File: src/rtl/checked_delay_pipe.sv
// Stallable, flushable WIDTH x DEPTH register pipeline with valid bits and an occupancy count.
// Define CHECKED_DELAY_PIPE_SVA_EN to embed latency/integrity assertions (no effect on function).
module checked_delay_pipe #(
  parameter int unsigned      WIDTH       = 8,
  parameter int unsigned      DEPTH       = 2,
  parameter logic [WIDTH-1:0] RESET_VALUE = '0
) (
  input  logic                       CLK,
  input  logic                       ASYNCRESETN,
  input  logic [WIDTH-1:0]           I,
  input  logic                       I_valid,
  input  logic                       CE,
  input  logic                       FLUSH,
  output logic [WIDTH-1:0]           O,
  output logic                       O_valid,
  output logic [$clog2(DEPTH+1)-1:0] occupancy
);

  localparam int unsigned OccW = $clog2(DEPTH + 1);

  logic [WIDTH-1:0] data_q  [DEPTH];
  logic [WIDTH-1:0] data_d  [DEPTH];
  logic [DEPTH-1:0] valid_q, valid_d;
  logic [OccW-1:0]  occ_q, occ_d;

  always_comb begin
    data_d  = data_q;
    valid_d = valid_q;
    occ_d   = occ_q;

    // Data moves on CE even during a flush; only the valid bits are cleared.
    if (CE) begin
      data_d[0] = I;
      for (int unsigned k = 1; k < DEPTH; k++) begin
        data_d[k] = data_q[k-1];
      end
    end

    if (FLUSH) begin
      valid_d = '0;
      occ_d   = '0;
    end else if (CE) begin
      valid_d[0] = I_valid;
      for (int unsigned k = 1; k < DEPTH; k++) begin
        valid_d[k] = valid_q[k-1];
      end
      occ_d = occ_q + OccW'(I_valid) - OccW'(valid_q[DEPTH-1]);
    end
  end

  always_ff @(posedge CLK or negedge ASYNCRESETN) begin
    if (!ASYNCRESETN) begin
      for (int unsigned k = 0; k < DEPTH; k++) begin
        data_q[k] <= RESET_VALUE;
      end
      valid_q <= '0;
      occ_q   <= '0;
    end else begin
      data_q  <= data_d;
      valid_q <= valid_d;
      occ_q   <= occ_d;
    end
  end

  assign O         = data_q[DEPTH-1];
  assign O_valid   = valid_q[DEPTH-1];
  assign occupancy = occ_q;

`ifdef CHECKED_DELAY_PIPE_SVA_EN
  // Consecutive enabled, non-flushing edges, saturating at DEPTH.
  logic [OccW-1:0] run_q;

  always_ff @(posedge CLK or negedge ASYNCRESETN) begin
    if (!ASYNCRESETN) begin
      run_q <= '0;
    end else if (FLUSH || !CE) begin
      run_q <= '0;
    end else if (run_q != OccW'(DEPTH)) begin
      run_q <= run_q + OccW'(1);
    end
  end

  a_occ_popcount: assert property (@(posedge CLK) disable iff (!ASYNCRESETN)
    occ_q == OccW'($countones(valid_q)))
    else $error("a_occ_popcount: occupancy differs from popcount(valid)");

  a_occ_bound: assert property (@(posedge CLK) disable iff (!ASYNCRESETN)
    occ_q <= OccW'(DEPTH))
    else $error("a_occ_bound: occupancy exceeds DEPTH");

  a_flush_empties: assert property (@(posedge CLK) disable iff (!ASYNCRESETN)
    FLUSH |=> (occ_q == '0) && !O_valid)
    else $error("a_flush_empties: pipe not empty after FLUSH");

  a_stall_holds: assert property (@(posedge CLK) disable iff (!ASYNCRESETN)
    (!CE && !FLUSH) |=> $stable(O) && $stable(O_valid) && $stable(occ_q))
    else $error("a_stall_holds: outputs changed while stalled");

  a_latency_data: assert property (@(posedge CLK) disable iff (!ASYNCRESETN)
    (run_q == OccW'(DEPTH) && $past(I_valid, DEPTH)) |-> (O_valid && O == $past(I, DEPTH)))
    else $error("a_latency_data: word did not emerge intact after DEPTH enabled edges");
`endif

endmodule
File: config.mk
export PLATFORM = asap7
export DESIGN_NAME = checked_delay_pipe
export DESIGN_NICKNAME = d
export VERILOG_FILES = /design/src/rtl/checked_delay_pipe.sv
export SDC_FILE = /design/constraint.sdc
export NUM_CORES = 1
export LEC_CHECK = 0
export BUFFER_PORTS_ARGS = -buffer_cell BUFx2_ASAP7_75t_R
export CORE_MARGIN = 3
export CORE_UTILIZATION = 27
export CORNER = BC
export DETAILED_ROUTE_END_ITERATION = 7
export HOLD_SLACK_MARGIN = 5.0
export PLACE_DENSITY = 0.5
export SLEW_MARGIN = 30
export SYNTH_ARGS = -nofsm -noshare
export SYNTH_HDL_FRONTEND = slang
export SYNTH_SLANG_ARGS = --single-unit
File: constraint.sdc
# times in ps, capacitances in fF
create_clock -name CLK -period 170 [get_ports CLK]
set_clock_uncertainty 5 [all_clocks]
set_input_delay 17 -clock CLK [delete_from_list [all_inputs] [get_ports CLK]]
set_output_delay 17 -clock CLK [all_outputs]
set_load 1 [all_outputs]
# --- Yosys cells after proc, flatten, opt, wreduce, memory -nomap -nowiden ---
# Index checks and enable logic that the tools add are counted.
word_totals:
  ff_bits: 20
  input_bits: 13
  out_inout_bits: 11
op_classes:
  n_addsub: 2
  mux: 4
  reduce_logical: 1
ops:
  columns: ["cell", "n"]
  rows:
  - ["$mux W2", 4]
  - ["$add A2 B1 Y2", 1]
  - ["$reduce_bool A2 Y1", 1]
  - ["$sub A2 B1 Y2", 1]

# --- Longest topological paths before layout ---
# Gate-level depths: netlist of run 1.
logic_depth:
  word_depth: 4
  ltp_mapped: 4
  ltp_nobuf: 4

# --- Worst setup path after synthesis of run 1 ---
# OpenSTA, ideal clock, no wires.
synth_path:
  path_kind: "reg2reg"
  from: "register occ_q[0] (netlist: occupancy[0])"
  to: "register occ_q[1] (netlist: occupancy[1])"
  arrival_ps: 118.9
  required_ps: 150.2
  path_slack_ps: 31.3
  path_stages_with_launch: 5
  n_path_buf: 0
  period_less_slack_ps: 138.7
  path_cell_list: "DFFASRHQNx1 INVx3 AND4x2 OR3x1 AND3x2"
synth_via:
  elab_chain_len: 4
synth_rtl:
  columns: ["item", "line_no", "text"]
  rows:
  - ["start, declared", "24", "logic [OccW-1:0] occ_q, occ_d;"]
  - ["start signal, assigned", "57", "occ_q <= '0;"]
  - ["start signal, assigned", "61", "occ_q <= occ_d;"]
  - ["$add A2 B1 Y2", "47", "occ_d = occ_q + OccW'(I_valid) - OccW'(valid_q[DEPTH-1]);"]
  - ["$sub A2 B1 Y2", "47", null]
  - ["$mux W2", "42", "end else if (CE) begin"]
  - ["$mux W2", "39", "if (FLUSH) begin"]
# No other way between the ends. The select of a mux whose other input is x is not followed.
# A chain may end at the register's enable or synchronous reset.

# --- Worst setup path in the final report of run 1 ---
# Same ends and word-level chain as after synthesis.

==> flow_summary.yaml, run 1 <==
setup_path:
  required_ps: 189
  crit_chain: "INVx3 > AND4x2 > OR3x1 > AND3x2"
  crit_arrival_ps: 163
  criticalPathCategory: "flop to flop"
  cp_slowest_stage_delay_ps: 59
  critPathCaptureType: "flop"
  r2r_end: "occupancy[1]$_DFFE_PN0P_"
  setup.worst_path.start: "occupancy[0]$_DFFE_PN0P_"
  reg2reg_from: "occupancy[0]$_DFFE_PN0P_"
  ff2ff_path_depth: 4
  start_kind: "flop"
  critPathMaxFanout: 4
  slowest_stage: "DFFASRHQNx1"
  rrSetupSlack_ps: 26
yosys:
  synth.avg_cell_area_um2: 0.148
  syn_inst: 92
  synthDominantCellAreaShare: 0.557
  synth.distinct_cells: 19
  yosys-top-cells-area: "DFFASRHQNx1 56%, OA21x2 6.7%, NAND2x1 6.4%"
  synth_area_leader_cell: "DFFASRHQNx1"
  yosysWarnings: 1
  netlist_area_um2: 13.6
  ys_seq_elements: 20
  yosysSeqAreaShare: 0.557
floorplanning:
  die_w_um: 13.1
  core_um2: 47.7
  start_util: 0.285
  die_h_um: 13.1
  row_count: 25
  ios: 24
  die-area_um2: 172
route:
  vias: 912
  routed_wirelength_um: 275
  viasPerCell: 4.65
  drc: 0
  drt_iter0_drc: 32
  antenna_left: 0
  wl_per_cell_um: 1.40
  dr.pass1.iters: 2
timing:
  hold_viol: 0
  fmax_mhz: 6950
  max_slew.worst_pin.slew_ps: 68.0
  slew_headroom: 0.787
  fin_crit_ps: 144
  setup_viol: 0
  hold_slack_ps: 4.39
  final_max_slew_viol_count: 0
  fin_tns_setup_ps: 0
  grt_setup_unrepaired: "false"
  fin_crit_sh: 0.847
cells_and_area:
  mostFrequentLayoutCells: "45 x BUFx2, 20 x DFFASRHQNx1, 20 x TIEHIx1"
  synthToLayoutAreaGrowth_pct: 35.1
  postLayoutCoreUtil: 0.385
  register_area_um2: 7.58
  final-instance-count-excl-fill: 196
  antenna_cells: 0
  drive_above_1_share: 0.445
  fillCellCount: 265
  final_nets: 161
  multiInputGateArea_um2: 4.33
  final_common_cell: "BUFx2"
status:
  status: "completed"
clocking:
  clk_latency_ps: 33
  cts_sinks: 20
  cts-root-buf: "BUFx2"
  htreeDepth: 1
  path_clk_slew_ps: 25
  cts_buffer_depth: 2
  cts_tree: "built"
  cts_made_buffers: 3
place:
  dp_hpwl_um: 211
  portBuffers: 23
  place_inst: 174
  gp_congestion: 0.494
global_routing:
  track_usage: 0.0202
  grt_pass1_wl_um: 429
  grt-ovfl-total: 0
  grt_pass1_vias: 859
  grt_max_degree: 23
worst_hold_path:
  holdCritPathClass: "input port to async pin"
job:
  cap_violations: 0
power:
  power_leakage_nw: 7.72
  vdd_drop_max_uv: 2870
  power_density_mw_per_mm2: 18000
## flip-flops by register name (all words and copies together) (netlist names)
register,count
O,8
valid_q,2
data_q,8
occupancy,2
## kinds of logic (layout without fill, tap and decap cells)
group | after synthesis | in the layout | synth area share
compound gates | 21 | 21 | 0.153
other cells | 1 | 20 | 0.00321
xor+xnor | 1 | 1 | 0.0118
flops | 20 | 20 | 0.557
buf+inv | 26 | 61 | 0.122
simple gates | 23 | 23 | 0.153
## critical path: cells and delay by family (launching register included)
kind                   cells  cell delay (ps)
buffers and inverters      1                9
flip-flops                 1               59
AND/OR/NAND/NOR            3               60
## power by group
part           switching [W]  total (W)  leakage (nW)  internal (W)
sequential         0.0000112   0.000170          2.32      0.000158
clock              0.0000519  0.0000761         0.130     0.0000242
combinational      0.0000401  0.0000857          5.27     0.0000457
## Yosys cell counts
cell,number
AND3x2,1
NOR2x1,8
OR3x1,1
BUFx6f,1
OAI21x1,1
BUFx2,10
AOI21x1,1
INVx3,3
XNOR2x2,1
AND3x1,1
AO21x1,8
DFFASRHQNx1,20
BUFx3,1
AND4x2,2
TIEHIx1,1
OA21x2,9
NAND2x1,10
INVx1,11
OA211x2,2
## stage by stage
stage / area [µm²] / worst slack, ps / power [W]
2_1_floorplan: 14.4 / 31.3 / 0.000234
3_3_place_gp: 16.8 / 31.0 / 0.000250
3_5_place_dp: 16.8 / 28.3 / 0.000251
4_1_cts: 18.4 / 26.0 / 0.000336
5_1_grt: 18.4 / 23.4 / 0.000347
6_report: 18.4 / 26.1 / 0.000331
## cell type report
class | count | share of cell area
clock buffer | 3 | 0.0119
inverter | 14 | 0.0380
multi-input combinational | 45 | 0.235
sequential | 20 | 0.412
tap | 50 | 0.0792
tie | 20 | 0.0475
timing repair buffer | 44 | 0.176
## metal layers
metal | routed length [µm] | track usage | share of wire | up-vias
M1 | - | - | - | 367
M2 | 104 | 0.0398 | 0.38 | 490
M3 | 104 | 0.0313 | 0.38 | 40
M4 | 50 | 0.0207 | 0.18 | 15
M5 | 16 | 0.00959 | 0.058 | 0
M6 | 0 | 0 | 0 | 0
M7 | 0 | 0 | 0 | -
## worst max-delay path by stage
stage	end	cells after the start
after detailed placement	occupancy[1]$_DFFE_PN0P_	4
after global placement	occupancy[1]$_DFFE_PN0P_	4
after floorplan	occupancy[1]$_DFFE_PN0P_	4
after global routing	occupancy[1]$_DFFE_PN0P_	4
after CTS	occupancy[1]$_DFFE_PN0P_	4
final	occupancy[1]$_DFFE_PN0P_	4
## timing repair
item                                   4_1_cts  5_1_grt
setup buffers                                0        0
endpoints found under the hold margin       30        0
gates resized for setup                      0        0
hold buffers                                19        0
No activity file was read; power rests on OpenSTA's default activity.
==> inputs of run 2 (changes only) <==
==> constraint.sdc (replaced) <==
# times in ps, capacitances in fF
create_clock -name CLK -period 143 [get_ports CLK]
set_clock_uncertainty 5 [all_clocks]
set_input_delay 14.3 -clock CLK [delete_from_list [all_inputs] [get_ports CLK]]
set_output_delay 14.3 -clock CLK [all_outputs]
set_load 1 [all_outputs]
==> run 2 against run 1 <==
Compared with the run above: power increased by 30%; clock power increased by 64%; wire length decreased by 0.36%; register-to-register slack got worse by 21 ps; largest cell class unchanged; highest routed layer unchanged.
==> flow_summary.yaml, run 2 (synthesis results as in run 1) <==
global_routing:
  grt_max_degree: 23
  grt_pass1_wl_um: 433
  gr-usage-m2: 0.0402
  track_usage: 0.0202
  grt-ovfl-total: 0
  m4_usage: 0.0205
  grt_pass1_vias: 902
  grtUsagem3: 0.0322
  gr-max-usage-layer: "M2"
job:
  cap_violations: 0
setup_path:
  required_ps: 162
  critPathMaxFanout: 3
  crit_arrival_ps: 158
  criticalPathCategory: "flop to flop"
  start_kind: "flop"
  critPathCaptureType: "flop"
  rrSetupSlack_ps: 5
floorplanning:
  row_count: 25
  core_um2: 47.7
  die_h_um: 13.1
  die-area_um2: 172
  start_util: 0.285
  die_w_um: 13.1
  ios: 24
place:
  dp_slack_ps: 1.88
  gp_congestion: 0.487
  dp_hpwl_um: 209
  portBuffers: 23
  place_inst: 174
route:
  antenna_left: 0
  routed_wirelength_um: 274
  vias: 931
  dr.pass1.iters: 2
  drc: 0
  wl_per_cell_um: 1.36
  viasPerCell: 4.63
  m4_wirelength_um: 51
  wl_m2_um: 104
  drt_iter0_drc: 48
  m3_length_um: 104
timing:
  final_max_slew_viol_count: 0
  setup_viol: 0
  fin_crit_sh: 0.968
  finalWorstSetupSlack_ps: 4.61
  slew_headroom: 0.794
  fin_crit_ps: 138
  fmax_mhz: 7230
  hold_viol: 0
  grt_setup_unrepaired: "false"
  fin_tns_setup_ps: 0
  max_slew.worst_pin.slew_ps: 65.9
cells_and_area:
  final_common_cell: "BUFx2"
  final_nets: 165
  antenna_cells: 0
  mostFrequentLayoutCells: "47 x BUFx2, 20 x DFFASRHQNx1, 20 x TIEHIx1"
  postLayoutCoreUtil: 0.396
  synthToLayoutAreaGrowth_pct: 38.8
  drive_above_1_share: 0.464
  final-instance-count-excl-fill: 201
power:
  p_sw_w: 0.000126
  internal_power_w: 0.000305
  seq_power_share: 0.466
  vdd_drop_max_uv: 5370
  power_density_mw_per_mm2: 22800
  power_leakage_nw: 8.17
  comb_power_share: 0.244
  p_clk_frac: 0.290
  swShare: 0.293
status:
  status: "completed"
clocking:
  cts_sinks: 20
  cts-root-buf: "BUFx2"
  cts_buffer_depth: 2
  cts_tree: "built"
  clk_latency_ps: 33
  cts_made_buffers: 3
  cts_resized: 0
  htreeDepth: 1
  path_clk_slew_ps: 25
worst_hold_path:
  holdCritPathClass: "input port to flop"
## run 2: layer usage
layer	vias up	part of all wire
M7	-	0
M6	0	0
M5	0	0.047
M4	12	0.19
M3	50	0.38
M2	493	0.38
M1	376	-
## run 2: critical path, stage by stage (launching register included)
cell and delay (ps):
DFFASRHQNx1 54, INVx3 9, AND4x2 27, OR3x1 13, AND3x2 20
## run 2: power groups by stage
stage	Sequential, W	Clock (W)	Combinational [W]
6_report	0.000201	0.000125	0.000105
3_3_place_gp	0.000206	0	0.0000913
4_1_cts	0.000201	0.000129	0.000107
5_1_grt	0.000202	0.000136	0.000112
2_1_floorplan	0.000206	0	0.0000723
3_5_place_dp	0.000207	0	0.0000918
## run 2: final cells by class
class	instances	area [µm²]
multi-input cells	45	4.33
flip-flops and latches	20	7.58
repair buffers	48	3.56
well taps	50	1.46
tie cells	20	0.875
clock buffers	4	0.394
inverters	14	0.700
fillers	278	28.9
## run 2: repair_timing
item                                   CTS  global route
hold buffers                            21             0
setup endpoints to repair                1             1
endpoints found under the hold margin   32             0
gates cloned                             0             0
setup buffers                            1             1
## run 2: final timing paths
| kind | startpoint | end | depth (start not counted) |
|---|---|---|---|
| worst max register to register | occupancy[0]$_DFFE_PN0P_ | occupancy[1]$_DFFE_PN0P_ | 4 |
| worst min-delay path | I[1] | data_q[9]$_DFFE_PN0P_ | 4 |
| min in group asynchronous | ASYNCRESETN | O[2]$_DFFE_PN0P_ | 4 |
| worst min register to register | data_q[15]$_DFFE_PN0P_ | O[7]$_DFFE_PN0P_ | 2 |
| max in group asynchronous | ASYNCRESETN | data_q[12]$_DFFE_PN0P_ | 4 |
| worst max-delay path | occupancy[0]$_DFFE_PN0P_ | occupancy[1]$_DFFE_PN0P_ | 4 |
## run 2: metrics by stage
stage | hold WS, ps | total power [W] | instance area (µm²)
3_3_place_gp | 20.1 | 0.000298 | 16.8
2_1_floorplan | -7.60 | 0.000278 | 14.4
6_report | 7.74 | 0.000431 | 18.9
5_1_grt | 5.85 | 0.000451 | 18.9
4_1_cts | 6.86 | 0.000436 | 18.8
3_5_place_dp | 19.8 | 0.000298 | 16.8
==> inputs of run 3 (changes only) <==
--- a/config.mk
+++ b/config.mk
@@ -5,8 +5,7 @@
 export SDC_FILE = /design/constraint.sdc
 export NUM_CORES = 1
 export LEC_CHECK = 0
-export BUFFER_PORTS_ARGS = -buffer_cell BUFx2_ASAP7_75t_R
-export CORE_MARGIN = 3
+export BUFFER_PORTS_ARGS = -buffer_cell BUFx3_ASAP7_75t_R
 export CORE_UTILIZATION = 27
 export CORNER = BC
 export DETAILED_ROUTE_END_ITERATION = 7
==> run 3 against run 2 <==
Compared with the run above: register-to-register slack lost 3 ps; largest cell class unchanged; fmax shrank 2.3%; clock-buffer cell count shrank 1; critical endpoint unchanged.
==> flow_summary.yaml, run 3 (synthesis results as in run 1) <==
clocking:
  cts_tree: "built"
  cts_made_buffers: 3
  cts-root-buf: "BUFx2"
  cts_sinks: 20
  htreeDepth: 1
  cts_buffer_depth: 2
  clk_latency_ps: 34
  path_clk_slew_ps: 26
route:
  m4_wirelength_um: 28
  routed.top_layer: "M5"
  wl_per_cell_um: 1.15
  m3_length_um: 111
  viasPerCell: 4.52
  drt_iter0_drc: 16
  wl_m2_um: 91
  vias: 936
  antenna_left: 0
  drc: 0
  routed_wirelength_um: 239
  dr.pass1.iters: 2
power:
  power_leakage_nw: 8.81
  vdd_drop_max_uv: 3930
  power_density_mw_per_mm2: 21400
setup_path:
  rrSetupSlack_ps: 1
  reg2reg_from: "valid_q[1]$_DFFE_PN0P_"
  start_kind: "flop"
  ff2ff_path_depth: 4
  path_buf_inv: 1
  cp_slowest_stage_delay_ps: 56
  critPathCaptureType: "flop"
  required_ps: 162
  r2r_end: "occupancy[1]$_DFFE_PN0P_"
  cp.depth: 4
  setup.worst_path.start: "valid_q[1]$_DFFE_PN0P_"
  crit_arrival_ps: 161
  crit_chain: "INVx3 > AND4x2 > OR3x1 > AND3x2"
  slowest_stage: "DFFASRHQNx1"
  cp_top_family: "simple AND/OR/NAND/NOR gates"
  criticalPathCategory: "flop to flop"
  critPathMaxFanout: 3
  cp-endpoint: "occupancy[1]$_DFFE_PN0P_"
place:
  dp_hpwl_um: 164
  gp_congestion: 0.499
  dp_slack_ps: 1.03
  portBuffers: 23
floorplanning:
  start_util: 0.274
  core_um2: 49.7
  die-area_um2: 82.8
  row_count: 26
  ios: 24
  die_h_um: 9.10
  die_w_um: 9.10
cells_and_area:
  antenna_cells: 0
  mostFrequentLayoutCells: "29 x BUFx2, 25 x BUFx3, 20 x DFFASRHQNx1, 20 x TIEHIx1, 11 x INVx1"
  drive_above_1_share: 0.477
  final_common_cell: "BUFx2"
  final_nets: 169
  postLayoutCoreUtil: 0.393
  synthToLayoutAreaGrowth_pct: 43.4
global_routing:
  grt_pass1_wl_um: 389
  grt_max_degree: 39
  grt-ovfl-total: 0
  grt_pass1_vias: 918
  track_usage: 0.0384
job:
  cap_violations: 0
timing:
  final_max_slew_viol_count: 0
  fin_crit_sh: 0.990
  fmax_mhz: 7060
  setup_viol: 0
  hold_slack_ps: 7.13
  hold_viol: 0
  fin_crit_ps: 142
  max_slew.worst_pin.slew_ps: 64.7
  slew_headroom: 0.798
  finalWorstSetupSlack_ps: 1.38
  grt_setup_unrepaired: "true"
worst_hold_path:
  holdCritPathClass: "input port to flop"
status:
  status: "completed"
## run 3: worst min path at each step
stage	slack [ps]	end	startpoint	depth (start not counted)
6_report	7	data_q[10]$_DFFE_PN0P_	I[2]	4
5_1_grt	5	data_q[11]$_DFFE_PN0P_	I[3]	4
4_1_cts	5	data_q[12]$_DFFE_PN0P_	I[4]	4
3_5_place_dp	13	O[4]$_DFFE_PN0P_	ASYNCRESETN	1
3_3_place_gp	13	O[4]$_DFFE_PN0P_	ASYNCRESETN	1
2_1_floorplan	-8	O[0]$_DFFE_PN0P_	ASYNCRESETN	0
## run 3: repair_timing
| item | in CTS | in global routing |
|---|---|---|
| setup buffers | 1 | 1 |
| resized for setup | 0 | 0 |
| setup endpoints to repair | 1 | 1 |
| cloned | 0 | 0 |
| pin swaps | 0 | 1 |
| hold buffers | 22 | 4 |
| hold endpoints to repair | 32 | 4 |
## run 3: layer usage
layer	track usage	up-vias
M5	0.0134	0
M6	0	0
M3	0.0730	49
M2	0.0749	493
M1	-	384
M7	0	-
M4	0.0277	10
## run 3: layout make-up
cell class	count	area, µm²
sequential	20	7.58
timing repair buffer	52	4.23
tap	52	1.52
multi-input combinational	45	4.33
clock inverter	1	0.0729
inverter	14	0.700
tie	20	0.875
fill	276	30.1
clock buffer	3	0.219
## run 3: power breakdown
group          leakage (nW)  switching, W  internal [W]
logic                  6.31     0.0000497     0.0000662
clock network         0.179     0.0000683     0.0000326
registers              2.32     0.0000132      0.000188
total                  8.81      0.000131      0.000287
## run 3: worst register-to-register path: stages, from the launching register on
cell         delay (ps)
DFFASRHQNx1          56
INVx3                11
AND4x2               27
OR3x1                13
AND3x2               20
## run 3: per-stage QoR
stage                     total power [W]  instances  instance area (µm²)  TNS [ps]
final                            0.000418        207                 19.5         0
after CTS                        0.000421        202                 19.1         0
after detailed placement         0.000305        175                 17.2         0
after floorplan                  0.000278        111                 14.4         0
after global placement           0.000303        175                 17.2         0
after global routing             0.000436        207                 19.5    -0.438
